===== src/rtl/lpc_postcode_fifo.sv =====
// lpc_postcode_fifo
// Captures host I/O writes to the POST-code port into a small show-ahead FIFO
// and presents them on a valid/ready stream. Also keeps the most recent code,
// a sticky overflow flag and a saturating drop counter.
// Optional build macro: LPC_POSTCODE_TIMESTAMP_EN adds a free-running 16-bit
// cycle counter, stores its value with each entry and exposes code_time_o.
// DEPTH must equal 2**PTR_W so that pointers wrap naturally.
module lpc_postcode_fifo #(
    parameter logic [15:0] PORT_ADDR = 16'h0080,
    parameter int          DEPTH     = 16,
    parameter int          PTR_W     = 4
) (
    input  logic             clk_i,
    input  logic             rst_i,
    input  logic [15:0]      periph_addr_i,
    input  logic [7:0]       periph_data_i,
    input  logic             periph_wr_strobe_i,
    input  logic             periph_memory_cycle_i,
    output logic [7:0]       code_data_o,
    output logic             code_valid_o,
    input  logic             code_ready_i,
    output logic [PTR_W:0]   fifo_level_o,
    output logic [7:0]       last_code_o,
    output logic             overflow_o,
    output logic [7:0]       drop_count_o,
`ifdef LPC_POSTCODE_TIMESTAMP_EN
    output logic [15:0]      code_time_o,
`endif
    input  logic             overflow_clr_i
);

    localparam logic [PTR_W:0]   FULL_LVL = DEPTH[PTR_W:0];
    localparam logic [PTR_W:0]   LVL_ONE  = {{PTR_W{1'b0}}, 1'b1};
    localparam logic [PTR_W-1:0] PTR_ONE  = {{(PTR_W-1){1'b0}}, 1'b1};

    logic [7:0]       mem [DEPTH];
    logic [PTR_W-1:0] wr_ptr;
    logic [PTR_W-1:0] rd_ptr;
    logic [PTR_W:0]   level;

    logic hit;
    logic empty;
    logic full;
    logic pop;
    logic push;
    logic drop;

    assign hit   = periph_wr_strobe_i & ~periph_memory_cycle_i &
                   (periph_addr_i == PORT_ADDR);
    assign empty = (level == '0);
    assign full  = (level == FULL_LVL);
    assign pop   = ~empty & code_ready_i;
    // A full FIFO still accepts a code when the head leaves in the same cycle.
    assign push  = hit & (~full | pop);
    assign drop  = hit & full & ~pop;

    assign code_valid_o = ~empty;
    assign code_data_o  = empty ? 8'h00 : mem[rd_ptr];
    assign fifo_level_o = level;

    // Storage array; contents need no reset because level gates visibility.
    always_ff @(posedge clk_i) begin
        if (!rst_i && push) begin
            mem[wr_ptr] <= periph_data_i;
        end
    end

    // Pointers and occupancy.
    always_ff @(posedge clk_i) begin
        if (rst_i) begin
            wr_ptr <= '0;
            rd_ptr <= '0;
            level  <= '0;
        end else begin
            if (push) begin
                wr_ptr <= wr_ptr + PTR_ONE;
            end
            if (pop) begin
                rd_ptr <= rd_ptr + PTR_ONE;
            end
            if (push && !pop) begin
                level <= level + LVL_ONE;
            end else if (pop && !push) begin
                level <= level - LVL_ONE;
            end
        end
    end

    // Last code seen, updated on every hit including dropped ones.
    always_ff @(posedge clk_i) begin
        if (rst_i) begin
            last_code_o <= 8'h00;
        end else if (hit) begin
            last_code_o <= periph_data_i;
        end
    end

    // Overflow status; a drop in the same cycle as a clear restarts the count at 1.
    always_ff @(posedge clk_i) begin
        if (rst_i) begin
            overflow_o   <= 1'b0;
            drop_count_o <= 8'h00;
        end else if (drop) begin
            overflow_o <= 1'b1;
            if (overflow_clr_i) begin
                drop_count_o <= 8'h01;
            end else if (drop_count_o != 8'hFF) begin
                drop_count_o <= drop_count_o + 8'h01;
            end
        end else if (overflow_clr_i) begin
            overflow_o   <= 1'b0;
            drop_count_o <= 8'h00;
        end
    end

`ifdef LPC_POSTCODE_TIMESTAMP_EN
    logic [15:0] ts_cnt;
    logic [15:0] ts_mem [DEPTH];

    assign code_time_o = empty ? 16'h0000 : ts_mem[rd_ptr];

    // Free-running cycle counter used as the capture timestamp.
    always_ff @(posedge clk_i) begin
        if (rst_i) begin
            ts_cnt <= 16'h0000;
        end else begin
            ts_cnt <= ts_cnt + 16'h0001;
        end
    end

    // Timestamp storage written alongside the code data.
    always_ff @(posedge clk_i) begin
        if (!rst_i && push) begin
            ts_mem[wr_ptr] <= ts_cnt;
        end
    end
`endif

endmodule

===== config.mk =====
export PLATFORM = asap7
export DESIGN_NAME = lpc_postcode_fifo
export DESIGN_NICKNAME = d
export VERILOG_FILES = /design/src/rtl/lpc_postcode_fifo.sv
export SDC_FILE = /design/constraint.sdc
export NUM_CORES = 1
export LEC_CHECK = 0
export ABC_CLOCK_PERIOD_IN_PS = 330
export BUFFER_PORTS_ARGS = -buffer_cell BUFx4_ASAP7_75t_R
export CAP_MARGIN = 20
export CELL_PAD_IN_SITES_DETAIL_PLACEMENT = 1
export CELL_PAD_IN_SITES_GLOBAL_PLACEMENT = 1
export CORE_UTILIZATION = 35
export CORNER = BC
export CTS_BUF_LIST = BUFx8_ASAP7_75t_R
export CTS_CLUSTER_DIAMETER = 50
export DETAILED_ROUTE_END_ITERATION = 8
export GPL_TIMING_DRIVEN = 0
export PLACE_DENSITY = 0.65
export SETUP_SLACK_MARGIN = 30.0
export SLEW_MARGIN = 10
export SYNTH_ARGS = -nofsm -noshare
export SYNTH_HDL_FRONTEND = slang
export SYNTH_SLANG_ARGS = --single-unit

===== constraint.sdc =====
# times in ps, capacitances in fF
create_clock -name clk_i -period 330 [get_ports clk_i]
set_input_delay 0 -clock clk_i [delete_from_list [all_inputs] [get_ports clk_i]]
set_output_delay 0 -clock clk_i [all_outputs]
set_load 2 [all_outputs]

===== asap7_excerpts/config.mk =====
# Some lines of asap7/config.mk
# The design's config.mk overrides what is set with ?=.
export DONT_USE_CELLS          = *x1p*_ASAP7* *xp*_ASAP7*
export DONT_USE_CELLS          += SDF* ICG*
export MIN_ROUTING_LAYER       ?= M2
export MIN_CLK_ROUTING_LAYER   ?= M4
export MAX_ROUTING_LAYER       ?= M7

===== asap7_excerpts/tech.lef =====
# Some lines of asap7/lef/asap7_tech_1x_201209.lef
LAYER M2
  TYPE ROUTING ;
  DIRECTION HORIZONTAL ;
  WIDTH 0.018 ;
  PITCH 0.045 0.036 ;
END M2
LAYER M3
  TYPE ROUTING ;
  DIRECTION VERTICAL ;
  PITCH 0.036 ;
  WIDTH 0.018 ;
END M3
LAYER M4
  TYPE ROUTING ;
  DIRECTION HORIZONTAL ;
  PITCH 0.048 ;
  WIDTH 0.024 ;
END M4
LAYER M5
  TYPE ROUTING ;
  DIRECTION VERTICAL ;
  PITCH 0.048 ;
  WIDTH 0.024 ;
END M5
LAYER M6
  TYPE ROUTING ;
  DIRECTION HORIZONTAL ;
  PITCH 0.064 ;
  WIDTH 0.032 ;
END M6
LAYER M7
  TYPE ROUTING ;
  DIRECTION VERTICAL ;
  PITCH 0.064 ;
  WIDTH 0.032 ;
  TYPE ROUTING ;
  DIRECTION VERTICAL ;
END M7
# Some lines of asap7/lef/asap7sc7p5t_28_R_1x_220121a.lef
SITE asap7sc7p5t
  CLASS CORE ;
  SIZE 0.054 BY 0.270 ;
END asap7sc7p5t

===== asap7_excerpts/setRC.tcl =====
# Some lines of asap7/setRC.tcl
# Resistance in kohm and capacitance in fF, per um of wire. Final timing uses extracted values instead.
set_layer_rc -layer M2 -resistance 4.62311E-02 -capacitance 1.84542E-01
set_layer_rc -layer M3 -resistance 3.63251E-02 -capacitance 1.53955E-01
set_layer_rc -layer M4 -resistance 2.03083E-02 -capacitance 1.89434E-01
set_layer_rc -layer M5 -resistance 1.93005E-02 -capacitance 1.71593E-01
set_layer_rc -layer M6 -resistance 1.18619E-02 -capacitance 1.76146E-01
set_layer_rc -layer M7 -resistance 1.25311E-02 -capacitance 1.47030E-01
set_wire_rc -signal -resistance 3.23151E-02 -capacitance 1.73323E-01
set_wire_rc -clock -resistance 5.13971E-02 -capacitance 1.44549E-01

===== asap7_excerpts/cells.lib =====
/* An excerpt, not the whole library; the values are those that the flow read. Cells: for some kinds
   of gate, the type with the most total area after synthesis (run 1). It also covers part of the
   worst setup path after synthesis (run 1). Delay tables are given for some arcs of that path. Of
   an arc's conditions, only those that set its delay on the path are kept. All files have the units
   and conditions of the first. Everything else is left out. */
/* asap7/lib/NLDM/asap7sc7p5t_INVBUF_RVT_FF_nldm_220122.lib.gz */
library (asap7sc7p5t_INVBUF_RVT_FF_nldm_211120) {
  delay_model : table_lookup;
  capacitive_load_unit (1,ff);
  leakage_power_unit : "1pW";
  time_unit : "1ps";
  voltage_unit : "1V";
  nom_temperature : 0;
  nom_voltage : 0.77;
  operating_conditions (PVT_0P77V_0C) {
    process : 1;
    temperature : 0;
    voltage : 0.77;
  }
  lu_table_template (delay_template_7x7_x1) {
    variable_1 : input_net_transition;
    variable_2 : total_output_net_capacitance;
  }
  cell (INVx1_ASAP7_75t_R) {
    area : 0.04374;
    pin (Y) {
      direction : output;
      function : "!A";
      timing () {
        related_pin : "A";
        timing_sense : negative_unate;
        timing_type : combinational;
        cell_rise (delay_template_7x7_x1) {
          index_1 ("5, 10, 20, 40, 80, 160, 320");
          index_2 ("0.72, 1.44, 2.88, 5.76, 11.52, 23.04, 46.08");
          values ( \
            "5.14806, 7.10554, 10.9386, 18.4988, 33.611, 63.8098, 124.057", \
            "6.61307, 8.77241, 12.5882, 20.1878, 35.2695, 65.3812, 125.717", \
            "8.68634, 11.5546, 16.0743, 23.6779, 38.7117, 68.7532, 129.057", \
            "11.5826, 15.3862, 21.4407, 30.6086, 45.8807, 76.0423, 136.01", \
            "15.5679, 20.7902, 28.861, 41.2033, 59.6935, 89.9615, 149.886", \
            "21.3729, 28.3053, 39.0587, 55.8996, 80.5968, 117.616, 178.899", \
            "30.1036, 39.2435, 53.6985, 75.924, 109.691, 159.007, 233.942" \
          );
        }
      }
    }
    pin (A) {
      direction : input;
      capacitance : 0.683716;
      rise_capacitance : 0.683678;
      fall_capacitance : 0.683716;
    }
  }
}
/* asap7/lib/NLDM/asap7sc7p5t_OA_RVT_FF_nldm_211120.lib.gz */
library (asap7sc7p5t_OA_RVT_FF_nldm_211120) {
  cell (OA21x2_ASAP7_75t_R) {
    area : 0.10206;
    leakage_power () {
      value : 118.393;
    }
    pin (Y) {
      direction : output;
      function : "(A1 * B) + (A2 * B)";
    }
    pin (A1) {
      direction : input;
      capacitance : 0.618357;
      rise_capacitance : 0.61012;
      fall_capacitance : 0.618357;
    }
    pin (A2) {
      direction : input;
      capacitance : 0.64849;
      rise_capacitance : 0.64849;
      fall_capacitance : 0.648421;
    }
    pin (B) {
      direction : input;
      capacitance : 0.636321;
      rise_capacitance : 0.636321;
      fall_capacitance : 0.629252;
    }
  }
}
/* asap7/lib/NLDM/asap7sc7p5t_SIMPLE_RVT_FF_nldm_211120.lib.gz */
library (asap7sc7p5t_SIMPLE_RVT_FF_nldm_250407) {
  lu_table_template (delay_template_7x7) {
    variable_1 : input_net_transition;
    variable_2 : total_output_net_capacitance;
  }
  cell (FAx1_ASAP7_75t_R) {
    area : 0.20412;
    pin (CON) {
      direction : output;
      function : "(!A * !B) + (!A * !CI) + (!B * !CI)";
      timing () {
        related_pin : "CI";
        timing_sense : negative_unate;
        timing_type : combinational;
        when : "(!A * B)";
        cell_rise (delay_template_7x7) {
          index_1 ("5, 10, 20, 40, 80, 160, 320");
          index_2 ("0.72, 1.44, 2.88, 5.76, 11.52, 23.04, 46.08");
          values ( \
            "13.4748, 17.357, 24.9282, 39.8634, 69.5852, 128.93, 247.564", \
            "14.9002, 18.8075, 26.4331, 41.4159, 71.1427, 130.533, 249.192", \
            "17.9819, 21.8717, 29.5052, 44.5427, 74.3594, 133.754, 252.422", \
            "23.0376, 27.7676, 35.8551, 50.8996, 80.7694, 140.195, 258.893", \
            "29.8491, 36.0523, 46.5197, 63.7903, 93.7402, 153.196, 271.911", \
            "39.5308, 47.439, 60.9668, 83.2717, 119.301, 179.353, 298.026", \
            "53.6574, 63.7387, 81.1901, 110.409, 157.159, 230.078, 350.627" \
          );
        }
      }
    }
    pin (SN) {
      direction : output;
      function : "(A * B * !CI) + (A * !B * CI) + (!A * B * CI) + (!A * !B * !CI)";
    }
    pin (A) {
      direction : input;
      capacitance : 2.04328;
      rise_capacitance : 2.04328;
      fall_capacitance : 2.0414;
    }
    pin (B) {
      direction : input;
      capacitance : 2.24198;
      rise_capacitance : 2.23871;
      fall_capacitance : 2.24198;
    }
    pin (CI) {
      direction : input;
      capacitance : 1.65129;
      rise_capacitance : 1.64904;
      fall_capacitance : 1.65129;
    }
  }
  cell (NAND2x1_ASAP7_75t_R) {
    area : 0.08748;
    cell_leakage_power : 73.0228;
    leakage_power () {
      value : 73.0228;
    }
    pin (Y) {
      direction : output;
      function : "(!A) + (!B)";
    }
    pin (A) {
      direction : input;
      capacitance : 1.07898;
      rise_capacitance : 1.07898;
      fall_capacitance : 1.04531;
    }
    pin (B) {
      direction : input;
      capacitance : 1.08055;
      rise_capacitance : 1.07894;
      fall_capacitance : 1.08055;
    }
  }
  cell (OR2x2_ASAP7_75t_R) {
    area : 0.08748;
    pin (Y) {
      direction : output;
      function : "(A) + (B)";
      timing () {
        related_pin : "B";
        timing_sense : positive_unate;
        timing_type : combinational;
        cell_rise (delay_template_7x7) {
          index_1 ("5, 10, 20, 40, 80, 160, 320");
          index_2 ("1.44, 2.88, 5.76, 11.52, 23.04, 46.08, 92.16");
          values ( \
            "13.5232, 15.8733, 20.0137, 27.7897, 43.0677, 73.4896, 134.273", \
            "15.043, 17.3886, 21.5341, 29.3215, 44.5975, 75.0388, 135.819", \
            "17.8193, 20.1622, 24.3099, 32.0981, 47.3896, 77.8063, 138.588", \
            "21.6832, 24.0893, 28.3038, 36.1642, 51.4196, 81.8846, 142.66", \
            "26.7702, 29.2902, 33.576, 41.4152, 56.7025, 87.1543, 147.935", \
            "33.2783, 36.071, 40.5396, 48.4281, 63.6392, 94.0728, 154.962", \
            "41.3801, 44.5787, 49.4787, 57.5926, 72.8219, 103.213, 164.019" \
          );
        }
      }
    }
    pin (A) {
      direction : input;
      capacitance : 0.574119;
      rise_capacitance : 0.561511;
      fall_capacitance : 0.574119;
    }
    pin (B) {
      direction : input;
      capacitance : 0.572042;
      rise_capacitance : 0.572042;
      fall_capacitance : 0.571471;
    }
  }
}
/* asap7/lib/NLDM/asap7sc7p5t_SEQ_RVT_FF_nldm_220123.lib */
library (asap7sc7p5t_SEQ_RVT_FF_nldm_220123) {
  cell (DFFHQNx1_ASAP7_75t_R) {
    area : 0.2916;
    leakage_power () {
      value : 150.698;
    }
    pin (QN) {
      direction : output;
      function : "IQN";
    }
    pin (CLK) {
      direction : input;
      capacitance : 0.52201;
      rise_capacitance : 0.517449;
      fall_capacitance : 0.52201;
    }
    pin (D) {
      direction : input;
      capacitance : 0.62135;
      rise_capacitance : 0.62135;
      fall_capacitance : 0.619256;
    }
    ff (IQN,IQNN) {
      clocked_on : "CLK";
      next_state : "!D";
    }
  }
}

### After elaboration in Yosys (flattened, before gate mapping)

Memories as Yosys holds them, arrays and structs flattened. A register that Yosys moved wholly into a read port is not among the register bits.
Cells that the tools add are included.
Widths: inputs -> output; s select.

* order comparisons: 0
* shift operators: 0
* bitwise operators: 11
* equality and inequality tests: 3
* divide/modulo/power cells: 0
* add/sub/neg operators: 5
* mux-type cells: 13
* reduce and logical (&&, ||, !) cells: 11
* multiply operators: 0

Operators with widths (number)
* $mux 8: 5
* $eq 16x8->1 const B: 1
* $mux 5: 2
* $add 4x1->4 const B: 2
* $add 8x1->8 const B: 1
* $mux 4: 2
* $ne 8x8->1 const B: 1
* $and 1x1->1: 6
* $reduce_bool 2->1: 3
* $add 5x1->5 const B: 1
* $eq 5x5->1 const B: 1
* $logic_not 5->1: 1
* $sub 5x1->5 const B: 1
* $mux 1: 4
* $not 1->1: 4
* $logic_and 1x1->1: 3
* $logic_not 1->1: 3
* $reduce_and 2->1: 1
* $or 1x1->1: 1

* logic and storage cells: 50
* memory bits (writable): 128
* memory bits (read-only): 0
* bits of input ports: 30
* latch bits: 0
* output and inout port bits: 31
* register bits after elaboration: 30
* memories kept: 1

Memory list
* mem: depth 16, bits a word 8, rd ports 1, clocked after Yosys merged registers in 1, write ports 1, line 36 `logic [7:0] mem [DEPTH];`

### Depth between registers and ports, before layout

Gate-level depths: netlist (run 1).

* depth in word-level cells: 9
* depth in mapped cells: 11
* mapped depth without buffers: 9

### Worst setup path after synthesis (run 1)

Ideal clock, no wire load.

* path type: register to register
* start: register level[2], in the netlist fifo_level_o[2]
* end: register level[3], in the netlist fifo_level_o[3]
* setup time: 15.0 ps
* clock period less this slack: 305.2 ps
* required time: 315.0 ps
* path slack: 24.8 ps
* path buffers: 1
* arrival time: 290.3 ps
* cell stages (with the launch flop): 11
* cell sequence: DFFHQNx1 AND5x1 NOR2x1 OR4x1 BUFx3 FAx1 FAx1 INVx1 OR5x1 AND4x1 OR2x2

* word-level cells in the longest chain between the ends: 8
* elaborated cells between the ends (all ways): 16
* those cells by class: add/sub: 2; eq/ne: 1; mux: 2; bitwise: 5; reduce/logical: 6

Ends and longest elaborated chain
* from (decl): line 39 `logic [PTR_W:0] level;`
* from (signal assigned): line 82 `level <= level + LVL_ONE;`
* from (signal assigned): line 84 `level <= level - LVL_ONE;`
* $logic_not 5->1: line 50 `assign empty = (level == '0);`
* $not 1->1: line 52 `assign pop = ~empty & code_ready_i;`
* $and 1x1->1: line 52
* $or 1x1->1: line 54 `assign push = hit & (~full | pop);`
* $and 1x1->1: line 54
* $logic_not 1->1: line 83 `end else if (pop && !push) begin`
* $logic_and 1x1->1: line 83
* $reduce_bool 2->1 (no source line)

Several ways; a longest one is shown, not always the timed one. The select of a mux whose other input is x is not followed.
A chain may end at the register's enable or synchronous reset.

### Worst setup path in the final report (run 1)

* start: register level[4], in the netlist fifo_level_o[4]
* end: register level[3], in the netlist fifo_level_o[3]

The elaborated chain is that of the path after synthesis.

### Use of the excerpt's cells after synthesis (run 1)

Cells by type
* DFFHQNx1: number 162, area of all instances 47.239 um^2
* NAND2x1: number 200, area of all instances 17.496 um^2
* OA21x2: number 142, area of all instances 14.493 um^2
* INVx1: number 101, area of all instances 4.418 um^2
* OR2x2: number 19, area of all instances 1.662 um^2
* FAx1: number 2, area of all instances 0.408 um^2
* other types (25): number 311, area of all instances 33.213 um^2
* all cells: number 937, area of all instances 118.929 um^2

### Cell delays on the worst setup path before layout (run 1)

Ideal clock, no wire load.

* path type: register to register
* launch clock arrival: 0.0 ps

Arcs
* DFFHQNx1: pins CLK -> QN, edge in and out rise -> rise, input transition 0.0 ps, fanout 6, load 5.93 fF, arc delay 50.6 ps, arrival at the output 50.6 ps
* AND5x1: pins D -> Y, edge in and out rise -> rise, input transition 42.9 ps, fanout 5, load 5.01 fF, arc delay 45.3 ps, arrival at the output 95.8 ps
* NOR2x1: pins B -> Y, edge in and out rise -> fall, input transition 37.1 ps, fanout 4, load 3.43 fF, arc delay 21.0 ps, arrival at the output 116.8 ps
* OR4x1: pins C -> Y, edge in and out fall -> fall, input transition 25.3 ps, fanout 1, load 0.69 fF, arc delay 28.3 ps, arrival at the output 145.1 ps
* BUFx3: pins A -> Y, edge in and out fall -> fall, input transition 9.9 ps, fanout 8, load 7.86 fF, arc delay 19.8 ps, arrival at the output 165.0 ps
* FAx1: pins CI -> CON, edge in and out fall -> rise, input transition 16.1 ps, fanout 3, load 3.60 fF, arc delay 32.1 ps, arrival at the output 197.0 ps
* FAx1: pins CI -> CON, edge in and out rise -> fall, input transition 57.6 ps, fanout 2, load 2.08 fF, arc delay 29.7 ps, arrival at the output 226.8 ps
* INVx1: pins A -> Y, edge in and out fall -> rise, input transition 39.2 ps, fanout 1, load 0.57 fF, arc delay 10.7 ps, arrival at the output 237.4 ps
* OR5x1: pins A -> Y, edge in and out rise -> rise, input transition 12.6 ps, fanout 2, load 1.61 fF, arc delay 17.2 ps, arrival at the output 254.7 ps
* AND4x1: pins D -> Y, edge in and out rise -> rise, input transition 13.3 ps, fanout 1, load 0.57 fF, arc delay 21.9 ps, arrival at the output 276.6 ps
* OR2x2: pins B -> Y, edge in and out rise -> rise, input transition 10.0 ps, fanout 1, load 0.62 fF, arc delay 13.7 ps, arrival at the output 290.3 ps

* arrival time: 290.3 ps
* required time: 315.0 ps
* path slack: 24.8 ps

==> results of run 1 <==
flip-flops by register name, summed over array words and instances (netlist names), named ones only:
register / count
last_code_o: 8
fifo_level_o: 5
mem: 128
wr_ptr: 4
rd_ptr: 4
overflow_o: 1
drop_count_o: 8
cell usage in the layout, fill, tap and decap left out, types with 2 or more instances in the layout:
cell                      instances
INVx2_ASAP7_75t_R                 2
OR3x1_ASAP7_75t_R                50
OAI21x1_ASAP7_75t_R              10
DFFHQNx2_ASAP7_75t_R              2
DFFHQNx1_ASAP7_75t_R            160
CKINVDCx5p33_ASAP7_75t_R          3
BUFx2_ASAP7_75t_R                73
BUFx6f_ASAP7_75t_R               20
INVx1_ASAP7_75t_R               101
OR4x1_ASAP7_75t_R                 9
NAND2x1_ASAP7_75t_R             200
INVx6_ASAP7_75t_R                 2
BUFx8_ASAP7_75t_R                17
INVx4_ASAP7_75t_R                 3
NOR3x1_ASAP7_75t_R                2
OA211x2_ASAP7_75t_R              75
AND2x2_ASAP7_75t_R                6
OR2x2_ASAP7_75t_R                19
BUFx3_ASAP7_75t_R                 7
AND3x1_ASAP7_75t_R               26
AOI21x1_ASAP7_75t_R               5
OR5x1_ASAP7_75t_R                25
AO21x1_ASAP7_75t_R                3
NOR2x1_ASAP7_75t_R                7
FAx1_ASAP7_75t_R                  2
XOR2x2_ASAP7_75t_R                2
BUFx12f_ASAP7_75t_R               6
BUFx4_ASAP7_75t_R                59
AND4x1_ASAP7_75t_R                3
INVx5_ASAP7_75t_R                 2
OA21x2_ASAP7_75t_R              142
AOI211x1_ASAP7_75t_R              2
worst max path at each step:
stage,start,end,cells past startpoint
after floorplan,fifo_level_o[2],fifo_level_o[3],10
after global placement,fifo_level_o[2],fifo_level_o[3],10
after detailed placement,fifo_level_o[2],fifo_level_o[3],10
after CTS,fifo_level_o[4],fifo_level_o[3],10
after global routing,fifo_level_o[4],fifo_level_o[3],10
final,fifo_level_o[4],fifo_level_o[3],10
power groups by stage:
| stage | Clock [mW] | Sequential, mW | Combinational (mW) |
|---|---|---|---|
| 2_1_floorplan | 0 | 0.817 | 0.502 |
| 3_3_place_gp | 0 | 0.821 | 0.721 |
| 3_5_place_dp | 0 | 0.820 | 0.723 |
| 4_1_cts | 0.607 | 0.789 | 0.752 |
| 5_1_grt | 0.626 | 0.789 | 0.780 |
| 6_report | 0.600 | 0.789 | 0.750 |
repair_timing:
action	CTS	global route
endpoints found under the hold margin	64	0
pin swaps	2	2
hold buffers	25	0
endpoints found under the setup margin	2	1
resized for setup	1	0
setup buffers	3	0
per-stage QoR:
step	hold slack (ps)	area [µm²]
global placement	14.6	129
finish	3.89	137
global route	2.26	137
CTS	0.635	137
floorplan	-4.74	119
detailed placement	14.7	129
kinds of logic after synthesis:
kind of cell	count (synthesis)	synth area share (%)
flops	162	39.7
xor+xnor	3	0.405
fa+ha+maj	2	0.343
buf+inv	179	10.7
simple gates	352	26.9
compound gates	239	21.9
synth_stat cells, types with 2 or more instances:
| master | number |
|---|---|
| NAND2x1_ASAP7_75t_R | 200 |
| DFFHQNx1_ASAP7_75t_R | 162 |
| OA21x2_ASAP7_75t_R | 142 |
| INVx1_ASAP7_75t_R | 101 |
| OA211x2_ASAP7_75t_R | 75 |
| OR3x1_ASAP7_75t_R | 50 |
| BUFx2_ASAP7_75t_R | 48 |
| AND3x1_ASAP7_75t_R | 26 |
| OR5x1_ASAP7_75t_R | 25 |
| BUFx6f_ASAP7_75t_R | 20 |
| OR2x2_ASAP7_75t_R | 19 |
| OAI21x1_ASAP7_75t_R | 10 |
| OR4x1_ASAP7_75t_R | 9 |
| NOR2x1_ASAP7_75t_R | 8 |
| AND2x2_ASAP7_75t_R | 6 |
| BUFx12f_ASAP7_75t_R | 6 |
| AOI21x1_ASAP7_75t_R | 5 |
| BUFx3_ASAP7_75t_R | 4 |
| AND4x1_ASAP7_75t_R | 3 |
| AO21x1_ASAP7_75t_R | 3 |
| AOI211x1_ASAP7_75t_R | 2 |
| FAx1_ASAP7_75t_R | 2 |
| NOR3x1_ASAP7_75t_R | 2 |
| XOR2x2_ASAP7_75t_R | 2 |
metal layers:
layer	wire (µm)	share of wire [%]
M7	0	0
M6	0	0
M3	1530	50
M4	182	5.9
M2	1320	43
M5	43	1.4
critical path, cell delays in order, from the launching register on:
cell                  delay [ps]
DFFHQNx1_ASAP7_75t_R          49
NOR2x1_ASAP7_75t_R            22
AND2x2_ASAP7_75t_R            25
OR4x1_ASAP7_75t_R             28
BUFx3_ASAP7_75t_R             20
FAx1_ASAP7_75t_R              36
FAx1_ASAP7_75t_R              30
INVx1_ASAP7_75t_R             11
OR5x1_ASAP7_75t_R             18
AND4x1_ASAP7_75t_R            23
OR2x2_ASAP7_75t_R             14
cell type report:
| type | count | area share [%] |
|---|---|---|
| Multi-Input combinational cell | 596 | 43.3 |
| Sequential cell | 162 | 34.6 |
| Buffer | 78 | 6.11 |
| Timing Repair Buffer | 87 | 5.94 |
| Inverter | 101 | 3.24 |
| Tap cell | 134 | 2.86 |
| Clock buffer | 17 | 2.18 |
| Clock inverter | 15 | 1.72 |
==> flow_summary.json, run 1 <==
{
  "synth_flop_cell": "DFFHQNx1_ASAP7_75t_R",
  "power.share.switching_pct": 33.2,
  "clock_sinks": 162,
  "timing.rr.end": "fifo_level_o[3]",
  "num-nets-final": 1075,
  "worst-slew-pin-transition_ps": 64.5,
  "multi_input_gate_area_um2": 59.2,
  "run_status": "completed",
  "reg2reg_slack_ps": 42,
  "preCtsSetupSlack_ps": 13.6,
  "finClkSkew_ps": 4.19,
  "placed_cells_incl_taps": 1130,
  "synth.area.top_cells": "DFFHQNx1_ASAP7_75t_R 40%, NAND2x1_ASAP7_75t_R 15%, OA21x2_ASAP7_75t_R 12%",
  "final_hold_viols": 0,
  "antenna_violating_nets_post_route": 0,
  "gp_congestion": 0.567,
  "total_power_mw": 2.14,
  "drt-initial-drc-count": 132,
  "io_pins": 61,
  "design.core.area_um2": 332,
  "drive_gt1_share_pct": 42.6,
  "area_delta_synth_final_pct": 14.8,
  "first_pass_grt_wire_length_um": 4600,
  "global_route.usage.m3_pct": 18.8,
  "globalRouteOverflowTotal": 0,
  "cts_made_buffers": 17,
  "share_clk_of_total_power_pct": 28.1,
  "detail_route.wirelength_um": 3080,
  "crit_end_element": "flop",
  "hold_path_depth": 4,
  "cp.required_ps": 373,
  "die-area_um2": 418,
  "synth-seq-area-share_pct": 39.7,
  "period_needed_ps": 288,
  "unrepaired_setup_endpoints_after_global_routing": "false",
  "m2_usage_pct": 21.6,
  "timing.hold.worst_endpoint": "last_code_o[2]",
  "postLayoutCoreUtil_pct": 41.1,
  "die_h_um": 20.4,
  "fin_ws_ps": 42.4,
  "initial_util_pct": 35.8,
  "buffer_ports.inserted": 59,
  "max_cap_violations": 0,
  "total_area_of_sequential_cells_um2": 47.3,
  "power.net_switching_mw": 0.709,
  "post_drt_wl_per_cell_um": 2.59,
  "mappedNetlistNets": 969,
  "remaining_drc_errors": 0,
  "class_of_the_tightest_hold_or_removal_check": "input pin to flop",
  "rows": 67,
  "synth_largest_area_cell": "DFFHQNx1_ASAP7_75t_R",
  "worst_setup_path_start_kind": "flop",
  "groute.usage.overall_pct": 9.17,
  "path_max_fanout": 8,
  "report.final.setup_viol": 0,
  "synth.ff_latch_count": 162,
  "maxSlewViolCount": 0,
  "layout.filler_cells": 2011,
  "worst_vdd_drop_v": 0.00406,
  "die_w_um": 20.4,
  "fin_crit_share_pct": 87.1,
  "ctsLongestPathBuffers": 2,
  "clock_transition_time_at_the_flip_flop_clock_pins_of_the_worst_setup_and_hold_paths_ps": 15,
  "crit_arrival_ps": 330,
  "layout.cells.non_filler": 1190,
  "setup_tns_ps": 0,
  "globalRoutem4Util_pct": 2.20,
  "grt_pass1_vias": 8101,
  "synthesis.area_um2": 119,
  "n_antenna_cell": 0,
  "p_int_mw": 1.43,
  "dp_hpwl_um": 2140,
  "routed-via-count": 8577,
  "critical_path.reg2reg.startpoint": "fifo_level_o[4]",
  "drtPass1Iterations": 3,
  "grt_max_degree": 17,
  "synth_top_cell_area_share_pct": 39.7,
  "cellPowerDensity_nw_per_um2": 15700,
  "clock.fmax_mhz": 3480,
  "clock-root-buffer": "BUFx8_ASAP7_75t_R",
  "clk-insertion-delay-late_ps": 50,
  "synthArstFlopShare_pct": 0,
  "clock_tree.htree_level_count": 4,
  "synthesis.area_per_instance_um2": 0.127,
  "critPathKind": "flop to flop",
  "power.combinational.fraction_pct": 35.1,
  "yosysUniqueCellTypes": 31,
  "cts_tree": "done",
  "timing.reg2reg.worst_path_depth": 10,
  "post_drt_via_cell_ratio": 7.21,
  "power_frac_seq_pct": 36.9,
  "slew_headroom_pct": 79.8,
  "timing.hold.worst.start": "periph_data_i[2]",
  "leakagePower_nw": 102,
  "synth_cells": 937,
  "yosysWarnings": 1,
  "global_route.peak_usage_layer": "M2"
}
Power figures use the tool's default switching activity.
==> run 2, diff against run 1 <==
- CORE_ASPECT_RATIO: unset -> 0.5
- SETUP_SLACK_MARGIN: 30.0 -> 50.0
==> run 2 against run 1 <==
Effect of this change:
- clock power shrank 3%
- final cell count shrank 1.1%
- die area grew 1.1%
- fmax grew 6.3%
- global-route usage shrank 0.29 points
- first-iteration DRC count grew 42%
==> flow_summary.json, run 2 (synthesis results as in run 1) <==
{
  "cp.required_ps": 372,
  "detail_route.wirelength_um": 3090,
  "max_cap_violations": 0,
  "die_h_um": 15.0,
  "n_antenna_cell": 0,
  "clock_sinks": 162,
  "final_cell_area_um2": 136,
  "groute.usage.overall_pct": 8.88,
  "fin_crit_share_pct": 82.0,
  "layout_common_cells": "200 x NAND2x1_ASAP7_75t_R, 160 x DFFHQNx1_ASAP7_75t_R, 142 x OA21x2_ASAP7_75t_R",
  "fin_ws_ps": 59.4,
  "clock_transition_time_at_the_flip_flop_clock_pins_of_the_worst_setup_and_hold_paths_ps": 15,
  "post_dp_area_um2": 129,
  "final_hold_viols": 0,
  "die-area_um2": 422,
  "finClkSkew_ps": 4.16,
  "remaining_drc_errors": 0,
  "worst_vdd_drop_v": 0.00440,
  "antenna_violating_nets_post_route": 0,
  "cts_made_buffers": 17,
  "setup_tns_ps": 0,
  "placed_cells_incl_taps": 1114,
  "post_drt_wl_per_cell_um": 2.62,
  "cellPowerDensity_nw_per_um2": 15800,
  "globalRouteOverflowTotal": 0,
  "layout.filler_cells": 2036,
  "postLayoutCoreUtil_pct": 41.2,
  "worst_setup_path_start_kind": "flop",
  "class_of_the_tightest_hold_or_removal_check": "input pin to flop",
  "largest_reg_flops": 128,
  "leakagePower_nw": 103,
  "crit_arrival_ps": 312,
  "total_area_of_sequential_cells_um2": 47.3,
  "worst-slew-pin-transition_ps": 65.1,
  "post_drt_via_cell_ratio": 7.43,
  "timing.hold.ws_ps": 3.86,
  "dp_hpwl_um": 2200,
  "cts_tree": "done",
  "preCtsSetupSlack_ps": 19.4,
  "path_max_fanout": 8,
  "ctsLongestPathBuffers": 2,
  "unrepaired_setup_endpoints_after_global_routing": "false",
  "maxSlewViolCount": 0,
  "num-nets-final": 1078,
  "grt_pass1_vias": 8040,
  "die_w_um": 28.1,
  "rows": 47,
  "drtPass1Iterations": 4,
  "period_needed_ps": 271,
  "layout.cells.non_filler": 1177,
  "gp_congestion": 0.593,
  "clock-root-buffer": "BUFx8_ASAP7_75t_R",
  "global_route.usage.m3_pct": 16.2,
  "slew_headroom_pct": 79.7,
  "clk-insertion-delay-late_ps": 51,
  "multi_input_gate_area_um2": 59.3,
  "grt_max_degree": 17,
  "drive_gt1_share_pct": 42.8,
  "top_register": "mem",
  "first_pass_grt_wire_length_um": 4580,
  "clock_tree.htree_level_count": 4,
  "buffer_ports.inserted": 59,
  "routed-via-count": 8748,
  "global_route.peak_usage_layer": "M2",
  "globalRoutem4Util_pct": 3.29,
  "run_status": "completed",
  "clock.fmax_mhz": 3700,
  "io_pins": 61,
  "m2_usage_pct": 22.2,
  "final_common_cell": "NAND2x1_ASAP7_75t_R",
  "report.final.setup_viol": 0,
  "area_delta_synth_final_pct": 14.3,
  "crit_end_element": "flop",
  "design.core.area_um2": 330,
  "biggestRegsByFlops": "mem: 128 flops, drop_count_o: 8 flops, last_code_o: 8 flops",
  "critPathKind": "flop to flop",
  "drt-initial-drc-count": 188,
  "initial_util_pct": 36.0,
  "total_power_mw": 2.14
}
==> run 2: layer usage <==
metal	vias up	wire length [µm]
M2	4931	1400
M1	3359	-
M6	0	0
M5	0	48
M7	-	0
M3	405	1380
M4	53	258
==> run 2: worst max-delay path: stages, from the launching register on <==
cell and delay [ps]:
DFFHQNx1_ASAP7_75t_R 45, AND5x2_ASAP7_75t_R 35, NOR2x2_ASAP7_75t_R 14, OR4x1_ASAP7_75t_R 31, BUFx6f_ASAP7_75t_R 18, FAx1_ASAP7_75t_R 28, FAx1_ASAP7_75t_R 27, INVx1_ASAP7_75t_R 11
OR5x1_ASAP7_75t_R 18, AND4x1_ASAP7_75t_R 22, OR2x2_ASAP7_75t_R 14
==> run 2: worst paths after layout <==
| path | slack (ps) | start | end | depth (start not counted) |
|---|---|---|---|---|
| setup / recovery | 59 | fifo_level_o[4] | fifo_level_o[3] | 10 |
| hold / removal | 4 | periph_data_i[1] | mem[7][1] | 4 |
| setup reg to reg | 59 | fifo_level_o[4] | fifo_level_o[3] | 10 |
| hold reg to reg | 45 | mem[6][0] | mem[6][0] | 2 |
==> run 2: cell type report <==
class | count | share of cell area [%]
buffer | 78 | 6.19
sequential | 162 | 34.8
inverter | 101 | 3.25
multi-input combinational | 596 | 43.6
timing repair buffer | 90 | 6.16
clock inverter | 15 | 1.30
clock buffer | 17 | 2.19
tap | 118 | 2.53
==> run 2: timing repair <==
action                                  CTS  global route
hold buffers                             25             0
pin swaps                                 3             2
endpoints found under the setup margin    2             3
gates resized for setup                   2             2
hold endpoints to repair                 67             0
setup buffers                             6             0
==> run 2: where the power goes <==
part | internal, mW | switching [mW] | total (mW)
clock network | 0.262 | 0.318 | 0.580
registers | 0.770 | 0.0198 | 0.790
logic | 0.405 | 0.369 | 0.774
total | 1.44 | 0.706 | 2.14
